[src/rtl/nibble_serial_add_ctrl.sv]
// Nibble-serial adder sequencer: feeds one nibble per cycle to an external
// combinational 4-bit adder and collects the sum, rippling carry in a register.
module nibble_serial_add_ctrl #(
    parameter int NIBBLES = 4
) (
    input  logic                   clk,
    input  logic                   rst,
    input  logic                   in_valid,
    output logic                   in_ready,
    input  logic [4*NIBBLES-1:0]   in_a,
    input  logic [4*NIBBLES-1:0]   in_b,
    input  logic                   in_cin,
    output logic [3:0]             add_a,
    output logic [3:0]             add_b,
    output logic                   add_cin,
    input  logic [3:0]             add_sum,
    input  logic                   add_cout,
    output logic                   out_valid,
    input  logic                   out_ready,
    output logic [4*NIBBLES-1:0]   out_sum,
    output logic                   out_cout,
    output logic                   busy
);

    localparam int W     = 4 * NIBBLES;
    localparam int IDX_W = (NIBBLES > 1) ? $clog2(NIBBLES) : 1;
    localparam logic [IDX_W-1:0] IDX_LAST = IDX_W'(NIBBLES - 1);

    typedef enum logic [1:0] {
        IDLE,
        RUN,
        DONE
    } state_t;

    state_t             state_q, state_d;
    logic [W-1:0]       a_q, a_d;
    logic [W-1:0]       b_q, b_d;
    logic [W-1:0]       result_q, result_d;
    logic               carry_q, carry_d;
    logic [IDX_W-1:0]   idx_q, idx_d;

    always_ff @(posedge clk) begin
        if (rst) begin
            state_q  <= IDLE;
            a_q      <= '0;
            b_q      <= '0;
            result_q <= '0;
            carry_q  <= 1'b0;
            idx_q    <= '0;
        end else begin
            state_q  <= state_d;
            a_q      <= a_d;
            b_q      <= b_d;
            result_q <= result_d;
            carry_q  <= carry_d;
            idx_q    <= idx_d;
        end
    end

    always_comb begin
        state_d   = state_q;
        a_d       = a_q;
        b_d       = b_q;
        result_d  = result_q;
        carry_d   = carry_q;
        idx_d     = idx_q;
        in_ready  = 1'b0;
        add_a     = '0;
        add_b     = '0;
        add_cin   = 1'b0;
        out_valid = 1'b0;
        out_sum   = '0;
        out_cout  = 1'b0;
        busy      = 1'b0;

        unique case (state_q)
            IDLE: begin
                in_ready = 1'b1;
                if (in_valid) begin
                    a_d     = in_a;
                    b_d     = in_b;
                    carry_d = in_cin;
                    idx_d   = '0;
                    state_d = RUN;
                end
            end
            RUN: begin
                busy    = 1'b1;
                add_a   = a_q[{idx_q, 2'b00} +: 4];
                add_b   = b_q[{idx_q, 2'b00} +: 4];
                add_cin = carry_q;
                // Sum bits come only from the external adder.
                result_d[{idx_q, 2'b00} +: 4] = add_sum;
                carry_d = add_cout;
                if (idx_q == IDX_LAST) begin
                    state_d = DONE;
                end else begin
                    idx_d = idx_q + 1'b1;
                end
            end
            DONE: begin
                busy      = 1'b1;
                out_valid = 1'b1;
                out_sum   = result_q;
                out_cout  = carry_q;
                if (out_ready) begin
                    state_d = IDLE;
                end
            end
            default: begin
                state_d = IDLE;
            end
        endcase
    end

endmodule

[config.mk]
export PLATFORM = ihp-sg13g2
export DESIGN_NAME = nibble_serial_add_ctrl
export DESIGN_NICKNAME = d
export VERILOG_FILES = /design/src/rtl/nibble_serial_add_ctrl.sv
export SDC_FILE = /design/constraint.sdc
export NUM_CORES = 1
export LEC_CHECK = 0
export ABC_CLOCK_PERIOD_IN_PS = 830
export BUFFER_PORTS_ARGS = -buffer_cell sg13g2_buf_2
export CAP_MARGIN = 0
export CORE_MARGIN = 20
export CORE_UTILIZATION = 30
export DETAILED_ROUTE_END_ITERATION = 6
export PLACE_DENSITY = 0.62
export REMOVE_ABC_BUFFERS = 1
export SLEW_MARGIN = 25
export SYNTH_ARGS = -nofsm -noshare
export SYNTH_HDL_FRONTEND = slang
export SYNTH_SLANG_ARGS = --single-unit
[constraint.sdc]
create_clock -name clk -period 0.83 [get_ports clk]
set_input_delay 0.1245 -clock clk [delete_from_list [all_inputs] [get_ports clk]]
set_output_delay 0.1245 -clock clk [all_outputs]
set_load 0.05 [all_outputs]
-- Yosys cells after proc, flatten, opt, wreduce, memory -nomap -nowiden
Index checks and enable logic that the tools add are counted.
- add/sub/neg operators: 2
- shift operators: 4
- equal/unequal tests: 7
- div/mod/pow operators: 0
- reductions and logical operators: 7
- magnitude comparators: 0
- mux-type cells: 18
- multiply operators: 0
- bitwise operators: 0
- operator list (cell ; number):
    16-bit by 5-bit indexed part select with 4-bit output ; 2
    16-bit bitwise mux ; 1
    16-bit 2-to-1 mux ; 1
    4-bit by 6-bit variable shift with 16-bit output (first input constant) ; 1
    4-bit by 6-bit indexed part select with 16-bit output ; 1
    2-bit 2-to-1 mux ; 5
    4-bit 2-to-1 mux ; 2
    2-bit inequality test (second input constant) ; 4
    1-bit 2-to-1 mux ; 6
    4-bit negator with 6-bit output ; 1
    2-bit one-hot mux with 3 select lines ; 1
    3-bit AND reduction ; 2
    2-bit equality test (second input constant) ; 2
    2-bit one-hot mux with 2 select lines ; 1
    2-bit AND reduction ; 2
    2-bit by 1-bit adder with 2-bit output (second input constant) ; 1
    2-bit by 1-bit equality test with 1-bit output (second input constant) ; 1
    2-bit zero test ; 1
    1-bit one-hot mux with 2 select lines ; 1
    2-bit nonzero test ; 1
    2-bit OR reduction ; 1
- memory bits (writable): 0
- flip-flop bits (word level): 53
- ROM bits: 0
- memories: 0
- bits of input ports: 42
- latch bits: 0
- output and inout port bits: 29

-- Logic depth before layout (Yosys ltp)
Gate-level depths: netlist of run 1.
- depth in word-level cells: 3
- mapped depth: 6
- mapped depth without buffers: 4

-- Worst setup path before layout of run 1
OpenSTA, ideal clock, no wires.
- path type: reg2out
- start point: register state_q[1]
- end point: output port out_sum[10]
- path buffers: 1
- data required time: 0.706 ns
- data arrival time: 0.876 ns
- setup slack: -0.171 ns
- cell stages (with the launch flop): 4
- cells stage by stage: dfrbpq_1 nor2b_1 buf_1 and2_1
- cells in the longest elaborated chain, start to end: 2
- ends and longest elaborated chain (element ; line ; RTL):
    from (decl) ; 35 ; state_t state_q, state_d;
    from (signal assigned) ; 51 ; state_q <= state_d;
    2-bit equality test ; 76 ; unique case (state_q)
    16-bit 2-to-1 mux ; 76 ;
    to (decl) ; 20 ; output logic [4*NIBBLES-1:0] out_sum,
Every way passes these cells.

-- Final worst setup path of run 1
- start point: register idx_q[0]
- end point: output port add_b[0]
- cells in the longest elaborated chain, start to end: 2
- ends and longest elaborated chain (element ; line ; RTL):
    from (decl) ; 40 ; logic [IDX_W-1:0] idx_q, idx_d;
    from (signal assigned) ; 56 ; idx_q <= idx_d;
    16-bit by 5-bit indexed part select with 4-bit output ; 90 ; add_b = b_q[{idx_q, 2'b00} +: 4];
    4-bit 2-to-1 mux ; 76 ;
    to (decl) ; 14 ; output logic [3:0] add_b,
Every way passes these cells.

==> results.json, run 1 <==
{
  "outcome": "finished, violations left",
  "violations": "negative setup slack",
  "r2r_start": "state_q[1]",
  "clock-sinks": 53,
  "cts_max_level": 3,
  "gp_congestion": 0.542,
  "pin_count": 71,
  "slowest_stage": "mux4_1",
  "metal3_length_um": 5150,
  "cts_tree": "built",
  "clk_latency_ns": 0.24,
  "irDropWorstVdd_mv": 8.53,
  "layout.nets": 495,
  "rsz0062_at_grt": "yes",
  "yosysUniqueCellTypes": 25,
  "switching_share_pct": 17.6,
  "dieArea_mm2": 0.0286,
  "dp_slack_ns": -0.0927,
  "routed-wl-metal4_um": 212,
  "area_delta_synth_final_pct": 53.8,
  "layout_commonest_cell": "tiehi",
  "worstMarginPinSlew_ns": 0.188,
  "crit_top_cell": "buf_8",
  "start_kind": "flip-flop",
  "hold_path_class": "input port to flip-flop",
  "slew_viol_final": 0,
  "synth_area_mm2": 0.00499,
  "crit_path_start": "idx_q[0]",
  "max_clock_freq_mhz": 919,
  "drcViolationCount": 0,
  "grt_first_pass_wirelength_um": 17200,
  "hpwl_um": 8490,
  "ff2ff_path_depth": 7,
  "grt_usage_pct": 5.41,
  "setup_viol": 81,
  "cellLeakagePower_nw": 593,
  "min_period_ns": 1.09,
  "p_clk_share_pct": 17.6,
  "cp_slowest_stage_delay_ns": 0.23,
  "max_cap_violations": 0,
  "power_density_mw_per_mm2": 715,
  "required_ns": 0.71,
  "vias": 2390,
  "setup_ws_ns": -0.258,
  "synth_top_area_cell": "dfrbpq_1",
  "ys_ff_latch": 53,
  "die_y_um": 169,
  "critical-path-top-delay-family": "multiplexers",
  "grt_use_metal3_pct": 8.77,
  "seqPwrFrac_pct": 66.3,
  "drtIter0Drc": 109,
  "final_antenna_net_count": 0,
  "grt_overflow": 0,
  "nWellTaps": 0,
  "syn_inst": 275,
  "comb_power_share_pct": 16.0,
  "finalHoldViolations": 0,
  "numCtsBuffers": 9,
  "stdcell_area_mm2": 0.00767,
  "std_cell_rows": 33,
  "relSlewSlack_pct": 92.5,
  "use_metal4_pct": 0,
  "diodes": 0,
  "cp_max_fo": 7,
  "syn_avg_cell_area_um2": 18.2,
  "fin_skew_ns": 0.00569,
  "path_buf_inv": 2,
  "grt_pass1_vias": 2553,
  "drive_above_1_share_pct": 31.3,
  "internal_power_mw": 4.52,
  "drv_fanout": 0,
  "hold-path-cell-count": 3,
  "seq_area_frac_synth_pct": 52.0,
  "critPathKind": "flip-flop to output pin",
  "switchingPower_mw": 0.964,
  "final_cell_mix": "tiehi, buf_2, dfrbpq_1",
  "initial_core_util_pct": 31.1,
  "r2r-end": "a_q[5]",
  "die_w_um": 169,
  "routed_wl_um": 11300,
  "utilization_pct": 47.8,
  "hp-start": "in_b[9]",
  "crit_path_end_kind": "output pin",
  "min_delay_worst_endpoint": "b_q[9]",
  "wl_metal2_um": 5900,
  "top_usage_layer": "Metal2",
  "fin_crit_sh_pct": 131,
  "grt_max_degree": 9,
  "cp_data_arrival_time_ns": 0.96,
  "route.detailed.wl_per_inst_um": 24.8,
  "cts-root-buf": "buf_4",
  "synth_top_area_share_pct": 52.0,
  "place_area_mm2": 0.00647,
  "synth_area_leaders": "dfrbpq_1, a21oi_1, o21ai_1",
  "first_pass_iters": 4,
  "clockBufferDepth": 2,
  "metal2_usage_pct": 13.4,
  "port_buffers": 70,
  "antenna_found_initial": 0,
  "path_clk_slew_ns": 0.05,
  "power.total_mw": 5.49,
  "fill_cells": 926,
  "ys.warnings.count": 1,
  "via_per_inst": 5.26,
  "crit_chain": "buf_8 -> mux4_1 -> and2_2 -> buf_8",
  "core_mm2": 0.0160,
  "reg2reg_slack_ns": -0.17
}
cell type report:
cell class | instances | area (um2) | area share [%]
Sequential cell | 53 | 2600 | 33.9
Multi-Input combinational cell | 190 | 2160 | 28.2
Inverter | 4 | 36.3 | 0.473
Clock buffer | 9 | 131 | 1.70
Tie cell | 53 | 385 | 5.01
Clock inverter | 3 | 16.3 | 0.213
Timing Repair Buffer | 142 | 2340 | 30.5
cell usage after synthesis (all sizes together):
library cell,count
and4,1
tiehi,1
a22oi,1
nand2,1
buf,27
mux4,8
or2,4
nor3,3
mux2,16
nand3b,2
nand3,33
nand2b,3
and2,26
a21oi,35
nor2,1
nor2b,22
dfrbpq,53
inv,4
o21ai,34
logic make-up after synthesis:
logic type             after synthesis  share of synthesized area (%)
and+or+nand+nor                     96                           17.8
AOI/OAI and AO/OA                   70                           12.8
DFF                                 53                           52.0
buffers and inverters               31                           5.31
muxes                               24                           11.9
other                                1                          0.145
metrics by stage:
| stage | TNS, ns | hold slack (ns) | std cells |
|---|---|---|---|
| 3_3_place_gp | -3.90 | 0.295 | 429 |
| 4_1_cts | -12.72 | 0.0451 | 450 |
| 5_1_grt | -16.76 | 0.0466 | 454 |
| 3_5_place_dp | -4.35 | 0.297 | 429 |
| 6_report | -12.61 | 0.0606 | 454 |
| 2_1_floorplan | -28.03 | 0.177 | 300 |
repair_timing:
action | in CTS | in global routing
hold buffers | 0 | 0
pin swaps | 55 | 16
setup buffers | 9 | 6
gates resized for setup | 97 | 18
cloned | 0 | 0
setup endpoints to repair | 80 | 82
layer usage:
| layer | vias up | part of all wire, % |
|---|---|---|
| Metal5 | - | 0 |
| Metal4 | 0 | 1.9 |
| Metal3 | 26 | 46 |
| Metal2 | 1041 | 52 |
| Metal1 | 1323 | - |
how the worst max path moves through the flow:
| stage | to | slack [ns] | cells after the start |
|---|---|---|---|
| CTS | add_b[0] | -0.28 | 4 |
| finish | add_b[0] | -0.26 | 4 |
| global route | add_b[0] | -0.31 | 4 |
| global placement | b_q[4] | -0.1 | 5 |
| floorplan | out_cout | -0.52 | 2 |
| detailed placement | b_q[0] | -0.09 | 5 |
power by group through the flow:
| stage | Sequential, mW | Clock [mW] | Combinational, mW |
|---|---|---|---|
| after floorplan | 3.69 | 0 | 0.326 |
| after global placement | 3.68 | 0 | 0.663 |
| after detailed placement | 3.69 | 0 | 0.669 |
| after CTS | 3.64 | 1.00 | 0.861 |
| after global routing | 3.64 | 1.07 | 0.942 |
| final | 3.64 | 0.966 | 0.880 |
sequential cells by signal, indices dropped and copies added (netlist names):
name      flops
b_q          16
idx_q         2
result_q     16
a_q          16
carry_q       1
state_q       2
tightest hold or removal path, delay by kind of cell:
family	cells	cell delay [ns]
buffers and inverters	1	0.06
AOI/OAI and AO/OA	1	0.05
and+or+nand+nor	1	0.03
No activity file was read; power rests on OpenSTA's default activity.
==> inputs of run 2 (changes only) <==
- CORE_ASPECT_RATIO: unset -> 1.2
==> run 2 against run 1 <==
The flow still finishes with violations (negative setup slack). Non-clock buffer count fell by 1. Worst hold slack got worse by 0.00069 ns. Routed wire length rose by 0.62%. Clock power rose by 1%. First-iteration DRC count fell by 36%. Critical endpoint is now add_a[0]. Largest cell class unchanged. Highest routed layer unchanged.
==> results.json, run 2 (synthesis results as in run 1) <==
{
  "outcome": "finished, violations left",
  "violations": "negative setup slack",
  "drive_above_1_share_pct": 31.3,
  "area_delta_synth_final_pct": 53.9,
  "power.total_mw": 5.51,
  "ff2ff_path_depth": 7,
  "final_antenna_net_count": 0,
  "min_period_ns": 1.08,
  "cts_tree": "built",
  "die_y_um": 181,
  "setup_viol": 82,
  "final_cell_mix": "tiehi, buf_2, dfrbpq_1",
  "setup_ws_ns": -0.253,
  "routed_wl_um": 11300,
  "start_kind": "flip-flop",
  "whs_ns": 0.0599,
  "routed-wl-metal4_um": 59,
  "reg_top3": "a_q: 16 flops, b_q: 16 flops, result_q: 16 flops",
  "grt_overflow": 0,
  "fill_cells": 932,
  "clk_latency_ns": 0.24,
  "crit_path_end_kind": "output pin",
  "cellLeakagePower_nw": 583,
  "std_cell_rows": 36,
  "layout.nets": 494,
  "drv_fanout": 0,
  "fin_crit_sh_pct": 130,
  "crit_top_cell": "buf_8",
  "grt_pass1_vias": 2600,
  "fin_tns_setup_ns": -14.27,
  "cp.depth": 5,
  "vias": 2369,
  "initial_core_util_pct": 31.3,
  "max_cap_violations": 0,
  "die_w_um": 158,
  "path_buf_inv": 3,
  "worstMarginPinSlew_ns": 0.221,
  "critPathKind": "flip-flop to output pin",
  "power_density_mw_per_mm2": 717,
  "layout_commonest_cell": "tiehi",
  "cp_max_fo": 5,
  "numCtsBuffers": 9,
  "nWellTaps": 0,
  "hpwl_um": 8740,
  "gp_congestion": 0.503,
  "crit_chain": "buf_2 -> nor2b_2 -> buf_8 -> and2_1 -> buf_8",
  "metal3_length_um": 5060,
  "via_per_inst": 5.23,
  "clock-sinks": 53,
  "fin_skew_ns": 0.00901,
  "cts_max_level": 3,
  "relSlewSlack_pct": 91.2,
  "pin_count": 71,
  "dieArea_mm2": 0.0286,
  "cts_hold_buf": 0,
  "slew_viol_final": 0,
  "drcViolationCount": 0,
  "port_buffers": 70,
  "topRoutingLayerUsed": "Metal4",
  "cts-root-buf": "buf_4",
  "irDropWorstVdd_mv": 8.98,
  "diodes": 0,
  "cp_data_arrival_time_ns": 0.96,
  "antenna_found_initial": 0,
  "critical-path-top-delay-family": "buffers and inverters",
  "hold-path-cell-count": 3,
  "wl_metal2_um": 6210,
  "rsz0062_at_grt": "yes",
  "path_clk_slew_ns": 0.05,
  "grt_usage_pct": 5.40,
  "route.detailed.wl_per_inst_um": 25.0,
  "required_ns": 0.71,
  "slowest_stage": "dfrbpq_2",
  "grt_first_pass_wirelength_um": 17400,
  "hold_path_class": "input port to flip-flop",
  "cp_slowest_stage_delay_ns": 0.20,
  "first_pass_iters": 4,
  "drtIter0Drc": 70,
  "max_clock_freq_mhz": 924,
  "grt_max_degree": 9,
  "clockBufferDepth": 2,
  "core_mm2": 0.0159,
  "finalHoldViolations": 0
}
run 2: worst register-to-register path, stage delays in order, from the launching register on:
cell      delay, ns
dfrbpq_2       0.20
buf_2          0.08
nor2b_2        0.12
buf_1          0.11
buf_1          0.07
nand3b_1       0.09
buf_4          0.11
mux2_1         0.13
run 2: per-stage QoR:
| step | instances | util [%] | instance area [um2] | setup slack (ns) |
|---|---|---|---|---|
| finish | 453 | 48.2 | 7680 | -0.253 |
| global route | 453 | 48.2 | 7680 | -0.339 |
| CTS | 452 | 47.8 | 7620 | -0.282 |
| detailed placement | 424 | 40.3 | 6430 | -0.0941 |
| global placement | 424 | 40.3 | 6430 | -0.0774 |
| floorplan | 300 | - | 5130 | -0.520 |
run 2: timing repair:
action                                  CTS  global route
gates cloned                              0             0
pin swaps                                38            15
setup buffers                            19             3
endpoints found under the setup margin   78            82
gates resized for setup                 105             9
run 2: area by class of cell:
class                   count  area, um2  share of cell area (%)
flip-flops and latches     53       2600                    33.9
tie cells                  53        385                    5.01
multi-input cells         190       2160                    28.1
clock inverters             3       16.3                   0.213
clock buffers               9        131                    1.70
inverters                   4       36.3                   0.472
repair buffers            141       2350                    30.6
run 2: layer usage:
layer,track usage (%),vias to the layer above
Metal5,0,-
Metal4,0,0
Metal3,8.97,17
Metal2,13.0,1031
Metal1,-,1321
run 2: worst paths after layout:
path | to | slack (ns) | start
worst max register to register | result_q[10] | -0.21 | state_q[1]
worst min register to register | b_q[5] | 0.31 | b_q[5]
worst max-delay path | add_a[0] | -0.25 | state_q[1]
worst min-delay path | b_q[7] | 0.06 | in_b[7]
run 2: where the power goes:
| part | internal [mW] | total [mW] | switching, mW |
|---|---|---|---|
| sequential | 3.59 | 3.64 | 0.0453 |
| clock | 0.412 | 0.976 | 0.564 |
| combinational | 0.522 | 0.891 | 0.369 |
| total | 4.53 | 5.51 | 0.978 |
==> inputs of run 3 (changes only) <==
- ABC_CLOCK_PERIOD_IN_PS: 830 -> 1400
- PLACE_DENSITY: 0.62 -> 0.61
- clock period: 0.83 -> 1.4 ns (I/O delays scaled with it)
==> run 3 against run 2 <==
The flow now finishes without violations. Sequential cell count stayed put. Routed wire length decreased by 6.7%. Clock skew down 0.0030 ns. Clock power down 42%. Sequential share of layout area grew 7.2 points. Design area decreased by 18%. Register-to-register slack better by 0.53 ns. Highest routed layer unchanged.
==> results.json, run 3 (synthesis results as in run 1) <==
{
  "hp-start": "in_b[8]",
  "dieArea_mm2": 0.0286,
  "fin_skew_ns": 0.00597,
  "r2r_start": "state_q[1]",
  "drcViolationCount": 0,
  "drive_above_1_share_pct": 21.3,
  "gp_congestion": 0.512,
  "final_antenna_net_count": 0,
  "die_y_um": 181,
  "cts_max_level": 3,
  "max_cap_violations": 0,
  "ff2ff_path_depth": 5,
  "finalHoldViolations": 0,
  "drv_fanout": 0,
  "rsz0062_at_grt": "no",
  "die_w_um": 158,
  "min_period_ns": 1.29,
  "grt_max_degree": 9,
  "critPathKind": "flip-flop to output pin",
  "via_per_inst": 5.20,
  "grt_usage_pct": 5.08,
  "reg2reg_slack_ns": 0.32,
  "power_density_mw_per_mm2": 487,
  "dp_slack_ns": 0.264,
  "slew_viol_final": 0,
  "clock-sinks": 53,
  "cellLeakagePower_nw": 626,
  "relSlewSlack_pct": 88.9,
  "hold-path-cell-count": 3,
  "routed-wl-metal4_um": 63,
  "route.detailed.wl_per_inst_um": 24.7,
  "routed_wl_um": 10600,
  "port_buffers": 70,
  "max_clock_freq_mhz": 778,
  "setup_viol": 0,
  "grt_pass1_vias": 2462,
  "power.total_mw": 3.08,
  "r2r-end": "b_q[1]",
  "start_kind": "flip-flop",
  "antenna_found_initial": 0,
  "irDropWorstVdd_mv": 5.66,
  "pin_count": 71,
  "vias": 2224,
  "grt_first_pass_wirelength_um": 16000,
  "cts_tree": "built",
  "numCtsBuffers": 9,
  "grt_overflow": 0,
  "metal3_length_um": 4860,
  "nWellTaps": 0,
  "hold_path_class": "input port to flip-flop",
  "crit_path_end_kind": "output pin",
  "wl_metal2_um": 5660,
  "std_cell_rows": 36,
  "cp_data_arrival_time_ns": 1.08,
  "cts-root-buf": "buf_4",
  "clk_latency_ns": 0.24,
  "hpwl_um": 8450,
  "final_cell_mix": "buf_2, dfrbpq_1, tiehi",
  "layout_commonest_cell": "buf_2",
  "layout.nets": 469,
  "core_mm2": 0.0159,
  "clockBufferDepth": 2,
  "topRoutingLayerUsed": "Metal4",
  "first_pass_iters": 4,
  "min_delay_worst_endpoint": "b_q[8]",
  "reg_top3": "a_q: 16 flops, b_q: 16 flops, result_q: 16 flops",
  "crit_path_start": "state_q[1]",
  "area_delta_synth_final_pct": 26.6,
  "outcome": "finished clean",
  "required_ns": 1.19,
  "setup_ws_ns": 0.115,
  "worstMarginPinSlew_ns": 0.279,
  "initial_core_util_pct": 31.3,
  "fin_crit_sh_pct": 91.8,
  "diodes": 0,
  "fill_cells": 1018,
  "path_clk_slew_ns": 0.05,
  "drtIter0Drc": 69,
  "cp_max_fo": 8
}
==> run 3: final cells by class <==
| type | instances | area (um2) | share of cell area (%) |
|---|---|---|---|
| sequential | 53 | 2600 | 41.1 |
| inverter | 4 | 29.0 | 0.459 |
| clock inverter | 3 | 16.3 | 0.258 |
| clock buffer | 9 | 131 | 2.07 |
| timing repair buffer | 116 | 1040 | 16.4 |
| tie | 53 | 385 | 6.09 |
| multi-input combinational | 190 | 2130 | 33.6 |
==> run 3: through the flow <==
stage	TNS [ns]	instance area [um2]	std cells	util [%]	hold slack [ns]
4_1_cts	0	6290	425	39.5	0.127
2_1_floorplan	-0.612	5130	300	-	0.263
5_1_grt	0	6320	428	39.7	0.119
3_3_place_gp	0	6140	413	38.5	0.298
6_report	0	6320	428	39.7	0.142
3_5_place_dp	0	6140	413	38.5	0.299
==> run 3: critical path, cell delays in order, from the launching register on <==
cell	delay [ns]
dfrbpq_1	0.22
nor2b_2	0.19
buf_1	0.17
and2_1	0.12
buf_2	0.14
==> run 3: repair_timing <==
item,CTS,global route
gates resized for setup,1,2
hold buffers,0,0
setup buffers,0,3
endpoints found under the setup margin,7,8
==> run 3: how the worst max path moves through the flow <==
stage                 endpoint  slack, ns  depth (start not counted)
finish              out_sum[7]       0.11                          4
global route          add_b[3]      0.007                          4
global placement    out_sum[1]       0.30                          4
detailed placement  out_sum[3]       0.26                          4
CTS                   add_a[3]       0.02                          4
floorplan             out_cout      -0.04                          2
==> run 3: power breakdown <==
group          switching, mW  internal [mW]
registers             0.0257           2.13
logic                  0.187          0.168
clock network          0.325          0.244
total                  0.538           2.54
==> run 3: metal layers <==
metal,global-route usage (%),vias to the layer above
Metal1,-,1266
Metal2,12.5,947
Metal3,8.23,11
Metal4,0,0
Metal5,0,-
